[src/rtl/divu_seq.sv]
// divu_seq: sequential unsigned restoring divider.
//
// Produces one quotient bit per clock by shift-and-trial-subtract. It uses a
// level-sensitive Run/Ready handshake:
//   - Run high in IDLE starts an operation.
//   - Ready stays high in DONE until Run drops.
//
// Ports:
//   clk        in   clock, all state updates on the rising edge
//   Reset      in   synchronous active-high reset
//   Run        in   start request (level-sensitive)
//   Dividend   in   WIDTH  numerator, sampled on the start edge
//   Divisor    in   WIDTH  denominator, sampled on the start edge
//   Quotient   out  WIDTH  quotient register, valid while Ready=1
//   Remainder  out  WIDTH  remainder register, valid while Ready=1
//   Ready      out  result valid (registered, high only in DONE)
//   DivZero    out  divisor of the current/last operation was zero
//
// Configuration macro:
//   DIVU_DIVZERO_EN
//     Defined: a zero divisor completes on the start edge (IDLE -> DONE).
//     Undefined: a zero divisor runs the full WIDTH iterations.
//     Both builds give identical results.

module divu_seq #(
  parameter int unsigned WIDTH = 32
) (
  input  logic             clk,
  input  logic             Reset,
  input  logic             Run,
  input  logic [WIDTH-1:0] Dividend,
  input  logic [WIDTH-1:0] Divisor,
  output logic [WIDTH-1:0] Quotient,
  output logic [WIDTH-1:0] Remainder,
  output logic             Ready,
  output logic             DivZero
);

  localparam int unsigned CntW = $clog2(WIDTH);
  localparam logic [CntW-1:0] LastCnt = CntW'(WIDTH - 1);

  typedef enum logic [1:0] {
    StIdle,
    StCalc,
    StDone
  } state_e;

  state_e           r_state;
  logic [WIDTH-1:0] r_q;
  logic [WIDTH-1:0] r_r;
  logic [WIDTH-1:0] r_d;
  logic [CntW-1:0]  r_cnt;
  logic             r_ready;
  logic             r_divzero;

  logic [WIDTH:0]   w_s;
  logic             w_ge;
  logic [WIDTH-1:0] w_t;

  // The shifted partial remainder needs WIDTH+1 bits. When the divisor has
  // its MSB set, S can exceed 2^WIDTH-1, and a WIDTH-bit compare would be
  // wrong. Only the low WIDTH bits of the difference are kept: when S >= D,
  // the difference is below D and therefore fits.
  assign w_s  = {r_r, r_q[WIDTH-1]};
  assign w_ge = (w_s >= {1'b0, r_d});
  assign w_t  = w_s[WIDTH-1:0] - r_d;

  always_ff @(posedge clk) begin
    if (Reset) begin
      r_state   <= StIdle;
      r_q       <= '0;
      r_r       <= '0;
      r_d       <= '0;
      r_cnt     <= '0;
      r_ready   <= 1'b0;
      r_divzero <= 1'b0;
    end else begin
      unique case (r_state)
        StIdle: begin
          if (Run) begin
            r_divzero <= (Divisor == '0);
            r_d       <= Divisor;
            r_cnt     <= '0;
`ifdef DIVU_DIVZERO_EN
            if (Divisor == '0) begin
              // Fast path: the iteration would yield exactly these values.
              r_q     <= '1;
              r_r     <= Dividend;
              r_ready <= 1'b1;
              r_state <= StDone;
            end else begin
              r_q     <= Dividend;
              r_r     <= '0;
              r_state <= StCalc;
            end
`else
            r_q     <= Dividend;
            r_r     <= '0;
            r_state <= StCalc;
`endif
          end
        end

        StCalc: begin
          r_r   <= w_ge ? w_t : w_s[WIDTH-1:0];
          r_q   <= {r_q[WIDTH-2:0], w_ge};
          r_cnt <= r_cnt + 1'b1;
          if (r_cnt == LastCnt) begin
            r_ready <= 1'b1;
            r_state <= StDone;
          end
        end

        StDone: begin
          // Hold the result until the requester drops Run.
          if (!Run) begin
            r_ready <= 1'b0;
            r_state <= StIdle;
          end
        end

        default: begin
          r_ready <= 1'b0;
          r_state <= StIdle;
        end
      endcase
    end
  end

  assign Quotient  = r_q;
  assign Remainder = r_r;
  assign Ready     = r_ready;
  assign DivZero   = r_divzero;

endmodule

[config.mk]
export PLATFORM = asap7
export DESIGN_NAME = divu_seq
export DESIGN_NICKNAME = d
export VERILOG_FILES = /design/src/rtl/divu_seq.sv
export SDC_FILE = /design/constraint.sdc
export NUM_CORES = 1
export LEC_CHECK = 0
export BUFFER_PORTS_ARGS = -buffer_cell BUFx2_ASAP7_75t_R
export CELL_PAD_IN_SITES_DETAIL_PLACEMENT = 1
export CELL_PAD_IN_SITES_GLOBAL_PLACEMENT = 2
export CORE_MARGIN = 1
export CORE_UTILIZATION = 38
export CORNER = TC
export DETAILED_ROUTE_END_ITERATION = 16
export GPL_ROUTABILITY_DRIVEN = 0
export PLACE_DENSITY = 0.92
export SLEW_MARGIN = 5
export SYNTH_ARGS = -nofsm -noshare
export SYNTH_HDL_FRONTEND = slang
export SYNTH_SLANG_ARGS = --single-unit
[constraint.sdc]
# times in ps, capacitances in fF
create_clock -name clk -period 558 [get_ports clk]
set_clock_uncertainty 5 [all_clocks]
set_input_delay 111.6 -clock clk [delete_from_list [all_inputs] [get_ports clk]]
set_output_delay 111.6 -clock clk [all_outputs]
set_load 1 [all_outputs]
==> results.md, run 1 <==
- Outcome: finished, final reports clean
- CTS tree: done
- Most used DFF post-synth: DFFHQNx1
- CTS resizes: 0
- WL M4: 208 µm
- Commonest cells after routing, fill and taps aside: BUFx2 (133), DFFHQNx1 (105), OA211x2 (82), INVx1 (76), NAND2x1 (76)
- Die Ht: 18.8 µm
- ANT cells: 0
- Comb pwr share: 29.2%
- Avg Cell Area, Syn: 0.128 µm²
- Residual DRC: 0
- Commonest non-fill, non-tap cell in the layout: BUFx2
- Rel. slew slack: 43.6%
- PD cells: 4650 nW/µm²
- Pre-CTS setup slack: 92.0 ps
- Die area: 353 µm²
- Synth top area cells: DFFHQNx1 (29%), OA211x2 (8.9%), XNOR2x2 (8.1%), NAND2x1 (6.2%), AOI211x1 (5.2%)
- P_leak: 0.108 µW
- DR vias/cell: 7.99
- Synth warn: 1
- Critical path peak fanout: 15
- DR iter-0 viols: 203
- CTS max path bufs: 2
- Startpoint types: register
- Detailed Place HPWL: 2160 µm
- Area delta synth->final: 11.7%
- Worst-Margin Slew: 181 ps
- Yosys cell types: 40
- Most area-hungry cell type in the Yosys netlist: DFFHQNx1
- P_sw: 179 µW
- CP Capture Type: register
- Final hold slack: 56.1 ps
- Drt wl/cell: 2.71 µm
- Clk root buf: BUFx4
- Cell Int Power: 376 µW
- Share of cells above drive strength 1: 45.6%
- Seq cells post-synth: 105
- # H-tree levels: 3
- Async SR Flop Fraction: 0%
- Syn Std Cell Area: 107 µm²
- Setup TNS: 0 ps
- RSZ-0062 raised after global routing: false
- Max rail drop VDD: 1.33 mV
- First-pass GRT wire length: 4360 µm
- Core Area: 276 µm²
- Nets: 1007
- Final period util: 85.2%
- Clk pwr share: 25.1%
- Hold buffers post-CTS: 0
- CTS buffer count: 9
- Routed Antenna Nets: 0
- Syn nets: 906
- Sequential Power Share: 45.7%
- DRT M2 WL: 1160 µm
- Final wirelength: 2890 µm
- Final Hold Viols: 0
- Final Max Slew Viols: 0
- Switching Fraction: 32.3%
- Final setup viols: 0
- Min Tclk post-route: 475 ps
- Seq/Total Area, Yosys: 28.6%
- Worst Setup Path Type: register to register
- Overflow after GRT: 0
- Initial Util: 38.8%
- Worst-skew pair later-pin latency: 71 ps
- Max Cap Viol: 0
- Std cell rows: 61
- Finished Layout Cells: 1066
- F_max: 2.10 GHz
- CTS clk-pin slew, worst paths: 33 ps
- Post CTS Setup Buffer Count: 0
- Yosys top cell area share: 28.6%
- Syn Inst Count: 838
- Port bufs: 132
- IO Pins: 133
- Wire length on M3: 1390 µm
- Placed Cells: 1050
- Pre-antenna DRT Iters: 4
- Final WS setup: 82.9 ps
- Largest net degree at the start of global routing: 63
- Worst endpoint required time: 608 ps
- Total number of vias: 8521
- Worst EP arrival: 525 ps
- HP Class: register to register
- Die W: 18.8 µm
- Vias in the first global route: 8027
- Total clock sinks: 105
- Gr usage total: 9.90%
worst paths after layout:
check | startpoint | slack [ps] | endpoint | cells past startpoint
hold / removal | Quotient[30]$_SDFFE_PP0P_ | 56 | Quotient[30]$_SDFFE_PP0P_ | 1
hold reg to reg | Quotient[30]$_SDFFE_PP0P_ | 56 | Quotient[30]$_SDFFE_PP0P_ | 1
setup / recovery | r_d[15]$_SDFFE_PP0P_ | 83 | Remainder[25]$_SDFFE_PP0P_ | 10
setup reg to reg | r_d[15]$_SDFFE_PP0P_ | 83 | Remainder[25]$_SDFFE_PP0P_ | 10
cell type report:
cell class | count | area (µm²)
Tap cell | 122 | 3.56
Clock buffer | 12 | 1.55
Sequential cell | 105 | 30.6
Timing Repair Buffer | 139 | 10.5
Clock inverter | 4 | 0.598
Multi-Input combinational cell | 599 | 68.8
Inverter | 85 | 3.86
Fill cell | 1781 | 156
worst max-delay path, cell delays in order (launching register included):
cell and delay [ps]:
DFFHQNx1 77, XNOR2x2 44, AND4x1 44, AND2x2 28, AND5x1 38, AO221x1 25, AO221x1 48, NOR2x1 52
BUFx6f 37, OR4x1 39, NAND3x1 17
logic make-up after synthesis:
group	Yosys count	synth area share (%)
AOI/OAI and AO/OA	246	28.7
DFF	105	28.6
adders and majority gates	17	2.15
xor gates and xnor gates	66	9.89
buffers and inverters	134	7.10
and+or+nand+nor	270	23.5
power by group through the flow:
stage,registers [µW],clock network [µW],logic (µW)
3_5_place_dp,263,0,161
6_report,254,139,162
5_1_grt,255,147,169
4_1_cts,254,141,162
3_3_place_gp,263,0,161
2_1_floorplan,261,0,132
flip-flops by register name (all words and copies together) (netlist names):
| signal | cells |
|---|---|
| DivZero | 1 |
| Quotient | 32 |
| Ready | 1 |
| Remainder | 32 |
| r_cnt | 5 |
| r_d | 32 |
| r_state | 2 |
stage by stage:
stage	util, %	power (µW)	cell area, µm²
final	43.4	555	120
after CTS	43.4	557	120
after global placement	42.6	424	117
after detailed placement	42.6	425	117
after global routing	43.4	572	120
after floorplan	-	393	107
Yosys cell counts, types with 8 or more instances:
cell and number:
DFFHQNx1 105, OA211x2 82, INVx1 76, NAND2x1 76, XNOR2x2 54, AND2x2 51, BUFx2 46, OR3x1 45
AO21x1 36, AOI211x1 32, OA21x2 25, AND3x1 21, AO221x1 19, AO32x1 19, OR4x1 18, MAJx2 16
NOR2x1 15, AND4x1 14, XOR2x2 12, OR2x2 11, NAND3x1 10, AOI21x1 8, INVx2 8
routing by layer:
metal  GRT usage (%)  share of wire, %
M4              2.40               7.2
M5              2.91               4.9
M6                 0                 0
M7                 0                 0
M2              22.9                40
M3              20.0                48
Power figures use the tool's default switching activity.
==> inputs of run 2 (changes only) <==
ABC_AREA = 1   (was default)
CORE_UTILIZATION = 37   (was 38)
PLACE_DENSITY = 0.91   (was 0.92)
==> run 2 against run 1 <==
- combinational power grew to 3.0 times the previous value
- setup slack better by 70 ps
- die area is 16% higher
- area after synthesis is 15% higher
- hold slack worse by 2.6 ps
- flip-flop and latch count stayed put
- largest cell class unchanged
==> results.md, run 2 <==
- GR peak layer: M2
- Crit Reg-Reg Startpoint: r_d[22]$_SDFFE_PP0P_
- Switching Fraction: 44.4% (+12 points)
- Rel. slew slack: 24.0% (-20 points)
- Startpoint types: register
- P_sw: 399 µW (+120%)
- Overflow after GRT: 0 (unchanged)
- Final setup viols: 0 (unchanged)
- CTS clk-pin slew, worst paths: 36 ps (+3 ps)
- Commonest cells after routing, fill and taps aside: AOI21x1 (133), BUFx2 (133), NAND2x1 (124), INVx1 (123), OA21x2 (116)
- Setup TNS: 0 ps (unchanged)
- Crit path cell chain: XOR2x2, NOR2x1, AND2x2, AND2x4, NAND2x1, OAI21x1, AOI21x1, BUFx3, NOR2x1, OAI21x1, AOI21x1
- Hold buffers post-CTS: 0 (unchanged)
- Die area: 410 µm² (+16%)
- Syn Inst Count: 1063 (+27%)
- Bufs and invs on worst path: 1 (unchanged)
- Std cell rows: 67 (+9.8%)
- Worst path max stage delay: 79 ps (+3 ps)
- Syn Std Cell Area: 123 µm² (+15%)
- Final period util: 72.6% (-13 points)
- RSZ-0062 raised after global routing: false
- Area delta synth->final: 9.13%
- Gr usage total: 8.48% (-1.4 points)
- Avg Cell Area, Syn: 0.116 µm² (-9.2%)
- Vias in the first global route: 8690 (+8.3%)
- Final wirelength: 2810 µm (-2.8%)
- Share of cells above drive strength 1: 37.6% (-7.9 points)
- RR Endpoint: Remainder[4]$_SDFFE_PP0P_
- Register area: 30.6 µm² (unchanged)
- CTS buffer count: 9 (unchanged)
- Worst-Margin Slew: 243 ps (+62.8 ps)
- Sequential Power Share: 30.4% (-15 points)
- HP Class: input pin to register
- Crit-path slowest cell: DFFHQNx1
- CTS resizes: 0 (unchanged)
- Max rail drop VDD: 1.62 mV (+22%)
- Port bufs: 132 (unchanged)
- Drt wl/cell: 2.17 µm (-20%)
- Die W: 20.3 µm (+7.8%)
- Syn nets: 1131 (+25%)
- Critical path endpoint: Remainder[4]$_SDFFE_PP0P_
- Seq cells post-synth: 105 (unchanged)
- Routed Antenna Nets: 0 (unchanged)
- CTS tree: done
- Worst Setup Path Type: register to register
- IO Pins: 133 (unchanged)
- Seq/Total Area, Yosys: 24.8% (-3.8 points)
- Min Tclk post-route: 405 ps (-70.2 ps)
- Async SR Flop Fraction: 0% (unchanged)
- M2 GRT Util: 18.7% (-4.2 points)
- CP Capture Type: register
- Most area-hungry cell type in the Yosys netlist: DFFHQNx1
- Total clock sinks: 105 (unchanged)
- Worst EP arrival: 465 ps (-60 ps)
- # H-tree levels: 3 (unchanged)
- Final Hold Viols: 0 (unchanged)
- Synth top area cells: DFFHQNx1 (25%), AOI21x1 (13%), OA21x2 (9.6%), NAND2x1 (8.8%), NOR2x1 (7.7%)
- Footprint of the multi-input gates: 80.1 µm² (+16%)
- HP Start: Divisor[24]
- CP top delay family: simple AND/OR/NAND/NOR gates
- WP depth: 11 (+1)
- Residual DRC: 0 (unchanged)
- Cell Int Power: 499 µW (+33%)
- Largest net degree at the start of global routing: 54 (-14%)
- Worst-skew pair later-pin latency: 72 ps (+2 ps)
- Detailed Place HPWL: 2220 µm (+2.8%)
- Comb pwr share: 55.0% (+26 points)
- ANT cells: 0 (unchanged)
- Synth top cells by count: AOI21x1 (133), INVx1 (127), NAND2x1 (124)
- Yosys top cell area share: 24.8% (-3.8 points)
- Outcome: finished, final reports clean
- Clk root buf: BUFx4
- DR iter-0 viols: 112 (-45%)
- Worst endpoint required time: 618 ps (+10 ps)
- Pre-antenna DRT Iters: 4 (unchanged)
- Critical path peak fanout: 30 (+15)
- Reg-to-reg slack, setup: 153 ps (+70 ps)
- P_leak: 0.120 µW (+11%)
- First-pass GRT wire length: 4470 µm (+2.4%)
- F_max: 2.47 GHz (+17%)
- Post CTS Setup Buffer Count: 0 (unchanged)
- DR vias/cell: 6.74 (-16%)
- Max Cap Viol: 0 (unchanged)
- Most used DFF post-synth: DFFHQNx1
- Total number of vias: 8745 (+2.6%)
- Top-count cell post-synth: AOI21x1
- Yosys cell types: 36 (-10%)
- Initial Util: 37.4% (-1.4 points)
- Final hold slack: 53.5 ps (-2.64 ps)
- R2R depth: 11 (+1)
- Die Ht: 20.3 µm (+7.8%)
- PD cells: 6680 nW/µm² (+44%)
- GR Layer Usage M4: 3.37% (+0.98 points)
- Worst Setup SP: r_d[22]$_SDFFE_PP0P_
- Grt M3 use: 17.3% (-2.6 points)
- Synth warn: 1 (unchanged)
- Final Max Slew Viols: 0 (unchanged)
- CTS max path bufs: 2 (unchanged)
- Core Area: 329 µm² (+19%)
- Nets: 1227 (+22%)
- Clk pwr share: 14.6% (-11 points)
- Fill cells: 2211 (+24%)
==> run 2: cell types whose count changed after synthesis, sizes merged, moves of 36 or more <==
cell	previous run	this run
OR3	45	2
NAND2	76	127
OA211	82	4
OA21	25	116
AOI21	8	133
INV	85	150
OAI21	6	62
XOR2	12	48
NOR2	15	114
==> run 2: power groups by stage <==
stage / combinational [µW] / sequential (µW) / clock [µW]
finish: 494 / 273 / 131
global route: 520 / 275 / 141
CTS: 498 / 273 / 135
detailed placement: 496 / 283 / 0
global placement: 494 / 283 / 0
floorplan: 454 / 277 / 0
==> run 2: cells by family after synthesis <==
logic type               count (synthesis)  synth area share [%]
XOR/XNOR                                73                  9.50
AO/OA/AOI/OAI                          364                  32.2
adder cells (fa/ha/maj)                  2                 0.272
buffers and inverters                  207                  10.1
flip-flops                             105                  24.8
AND/OR/NAND/NOR                        312                  23.1
==> run 2: worst min path at each step <==
stage / end / cells after the start / slack [ps]
floorplan: Ready$_SDFFE_PP0P_ / 2 / 59
global placement: DivZero$_SDFFE_PP0P_ / 2 / 62
detailed placement: DivZero$_SDFFE_PP0P_ / 2 / 63
CTS: r_d[22]$_SDFFE_PP0P_ / 2 / 50
global route: r_d[22]$_SDFFE_PP0P_ / 2 / 47
finish: r_d[24]$_SDFFE_PP0P_ / 2 / 54
==> run 2: per-layer routing <==
| metal | up-vias | part of all wire [%] | wire length (µm) |
|---|---|---|---|
| M7 | - | 0 | 0 |
| M6 | 0 | 0 | 0 |
| M5 | 0 | 2.3 | 66 |
| M4 | 60 | 8.4 | 235 |
| M3 | 300 | 49 | 1370 |
| M2 | 4800 | 41 | 1140 |
| M1 | 3585 | - | - |
==> run 2: area by class of cell <==
type                    count  share of cell area [%]
multi-input cells         751                    59.6
inverters                 150                    5.18
flip-flops and latches    105                    22.8
clock buffers              11                   0.889
clock inverters             5                   0.737
repair buffers            142                    7.94
well taps                 134                    2.91
==> run 2: through the flow <==
step	std cells	util, %	cell area [µm²]	setup WS [ps]	total power (µW)
2_1_floorplan	1063	-	123	213	731
3_3_place_gp	1282	40.2	132	169	777
3_5_place_dp	1282	40.2	132	163	779
4_1_cts	1298	40.9	135	155	906
5_1_grt	1298	40.9	135	136	935
6_report	1298	40.9	135	153	899
==> inputs of run 3 (changes only) <==
CORE_UTILIZATION = 34   (was 37)
PLACE_DENSITY = 0.89   (was 0.91)
clock period = 360 ps   (was 558 ps; I/O delays follow)
==> run 3 against run 2 <==
- critical endpoint is now Remainder[21]$_SDFFE_PP0P_
- combinational power is 69% higher
- clock-buffer cell count is the same
- final area is 5.0% higher
- hold slack got worse by 41 ps
- flip-flop and latch count stayed put
==> results.md, run 3 (synthesis results as in run 2) <==
- Largest net degree at the start of global routing: 53 (-1.9%)
- RR Endpoint: Remainder[21]$_SDFFE_PP0P_
- Final setup viols: 0 (unchanged)
- CTS max path bufs: 2 (unchanged)
- RSZ-0062 raised after global routing: true
- Rel. slew slack: 53.9% (+30 points)
- PD cells: 10300 nW/µm² (+54%)
- Hold buffers post-CTS: 0 (unchanged)
- IO Pins: 133 (unchanged)
- WHS Path Cells: 2 (unchanged)
- First-pass GRT wire length: 4560 µm (+2.1%)
- Drt wl/cell: 2.18 µm (+0.54%)
- Clk pwr share: 14.2% (-0.4 points)
- ANT cells: 0 (unchanged)
- Pre-antenna DRT Iters: 3 (-1)
- Critical path peak fanout: 15 (-50%)
- # H-tree levels: 3 (unchanged)
- DR vias/cell: 6.74 (about the same)
- Hold path endpoint: r_d[26]$_SDFFE_PP0P_
- Nets: 1292 (+5.3%)
- Detailed Place HPWL: 2330 µm (+4.9%)
- Worst-Margin Slew: 148 ps (-95.7 ps)
- Most used cell, CP: AOI21x1
- Share of cells above drive strength 1: 41.3% (+3.7 points)
- Residual DRC: 0 (unchanged)
- Reg-to-reg slack, setup: 5 ps (-148 ps)
- Crit path cell chain: XOR2x2, NOR2x2, AND2x4, AND2x2, NAND2x2, OAI21x1, AOI21x1, BUFx4f, AOI21x1, OAI21x1, AOI21x1
- HP Start: Divisor[26]
- Total clock sinks: 105 (unchanged)
- DR iter-0 viols: 94 (-16%)
- Die W: 21.0 µm (+3.9%)
- Final period util: 98.7% (+26 points)
- Die area: 443 µm² (+7.9%)
- R2R depth: 11 (unchanged)
- CTS tree: done
- CTS clk-pin slew, worst paths: 35 ps (about the same)
- Overflow after GRT: 0 (unchanged)
- Final wirelength: 2980 µm (+6.0%)
- Max Cap Viol: 0 (unchanged)
- Worst path max stage delay: 67 ps (-12 ps)
- Worst EP arrival: 406 ps (-59 ps)
- Comb pwr share: 57.4% (+2.4 points)
- Worst Setup Path Type: register to register
- Core Area: 359 µm² (+9.1%)
- Placed Cells: 1333 (+4.0%)
- Routed Antenna Nets: 0 (unchanged)
- Startpoint types: register
- Commonest cells after routing, fill and taps aside: AOI21x1 (133), BUFx2 (133), NAND2x1 (123), INVx1 (122), OA21x2 (116)
- Switching Fraction: 43.6% (-0.78 points)
- Final Max Slew Viols: 0 (unchanged)
- HP Class: input pin to register
- Worst endpoint required time: 411 ps (-207 ps)
- Final WS setup: 4.60 ps (-148 ps)
- Worst-skew pair later-pin latency: 72 ps (about the same)
- Final hold slack: 12.7 ps (-40.8 ps)
- Final Hold Viols: 0 (unchanged)
- Area delta synth->final: 14.6%
- Crit Reg-Reg Startpoint: Remainder[8]$_SDFFE_PP0P_
- Vias in the first global route: 8848 (+1.8%)
- Gr usage total: 8.18% (-0.30 points)
- Crit-path slowest cell: DFFHQNx1
- Pre-CTS setup slack: -0.683 ps (-164 ps)
- Min Tclk post-route: 355 ps (-49.5 ps)
- Cell Int Power: 820 µW (+64%)
- Die Ht: 21.0 µm (+3.9%)
- CP Capture Type: register
- CP top delay family: compound AO/OA/AOI/OAI gates
- Max rail drop VDD: 2.70 mV (+66%)
- Finished Layout Cells: 1369 (+5.5%)
- CTS buffer count: 9 (unchanged)
- Std cell rows: 70 (+4.5%)
- Initial Util: 34.3% (-3.1 points)
- Total number of vias: 9223 (+5.5%)
- Sequential Power Share: 28.4% (-2.0 points)
- F_max: 2.81 GHz (+14%)
- Outcome: finished, final reports clean
- Clk root buf: BUFx4
- P_sw: 635 µW (+59%)
- Design Power: 1450 µW (+62%)
- Bufs and invs on worst path: 1 (unchanged)
- Port bufs: 132 (unchanged)
- P_leak: 0.131 µW (+9.6%)
## run 3: cell types whose count changed in the layout (fill, tap and decap cells not counted), sizes merged
cell | before | now
BUF | 153 | 218
CKINVDC | 2 | 3
INV | 153 | 152
## run 3: through the flow
step / utilization, % / setup TNS (ps) / cell area [µm²]
after floorplan: - / 0 / 123
after global placement: 38.1 / 0 / 137
after detailed placement: 38.1 / -0.683 / 137
after CTS: 38.9 / 0 / 140
after global routing: 39.3 / -39.8 / 141
final: 39.3 / 0 / 141
## run 3: layer usage
layer | GRT usage [%] | vias up | wire length [µm]
M3 | 17.0 | 331 | 1450
M7 | 0 | - | 0
M2 | 17.6 | 5103 | 1200
M6 | 0 | 0 | 0
M5 | 1.54 | 0 | 68
M1 | - | 3715 | -
M4 | 3.59 | 74 | 259
## run 3: worst max path at each step
stage / start / to / slack [ps] / cells after the start
after floorplan: r_d[11]$_SDFFE_PP0P_ / Remainder[16]$_SDFFE_PP0P_ / 15 / 12
after global routing: Remainder[3]$_SDFFE_PP0P_ / Remainder[22]$_SDFFE_PP0P_ / -6 / 11
final: Remainder[8]$_SDFFE_PP0P_ / Remainder[21]$_SDFFE_PP0P_ / 5 / 11
after global placement: Remainder[23]$_SDFFE_PP0P_ / Remainder[28]$_SDFFE_PP0P_ / 2 / 11
after detailed placement: Remainder[7]$_SDFFE_PP0P_ / Remainder[28]$_SDFFE_PP0P_ / -0.7 / 11
after CTS: r_d[8]$_SDFFE_PP0P_ / Remainder[23]$_SDFFE_PP0P_ / 0.3 / 11
## run 3: power groups by stage
| stage | sequential (µW) | clock, µW | combinational (µW) |
|---|---|---|---|
| after floorplan | 429 | 0 | 704 |
| after global placement | 430 | 0 | 804 |
| after detailed placement | 430 | 0 | 808 |
| after CTS | 415 | 209 | 824 |
| after global routing | 416 | 218 | 875 |
| final | 414 | 206 | 835 |
## run 3: final cells by class
cell class	instances	area, µm²
clock inverter	5	1.17
timing repair buffer	207	16.8
multi-input combinational	751	80.3
fill	2366	218
clock buffer	11	1.20
tap	140	4.08
sequential	105	30.6
inverter	150	6.98
## run 3: repair_timing
| item | in CTS | in global routing |
|---|---|---|
| pin swaps | 1 | 6 |
| setup buffers | 5 | 14 |
| endpoints found under the setup margin | 28 | 27 |
| cloned | 0 | 1 |
| resized for setup | 0 | 7 |
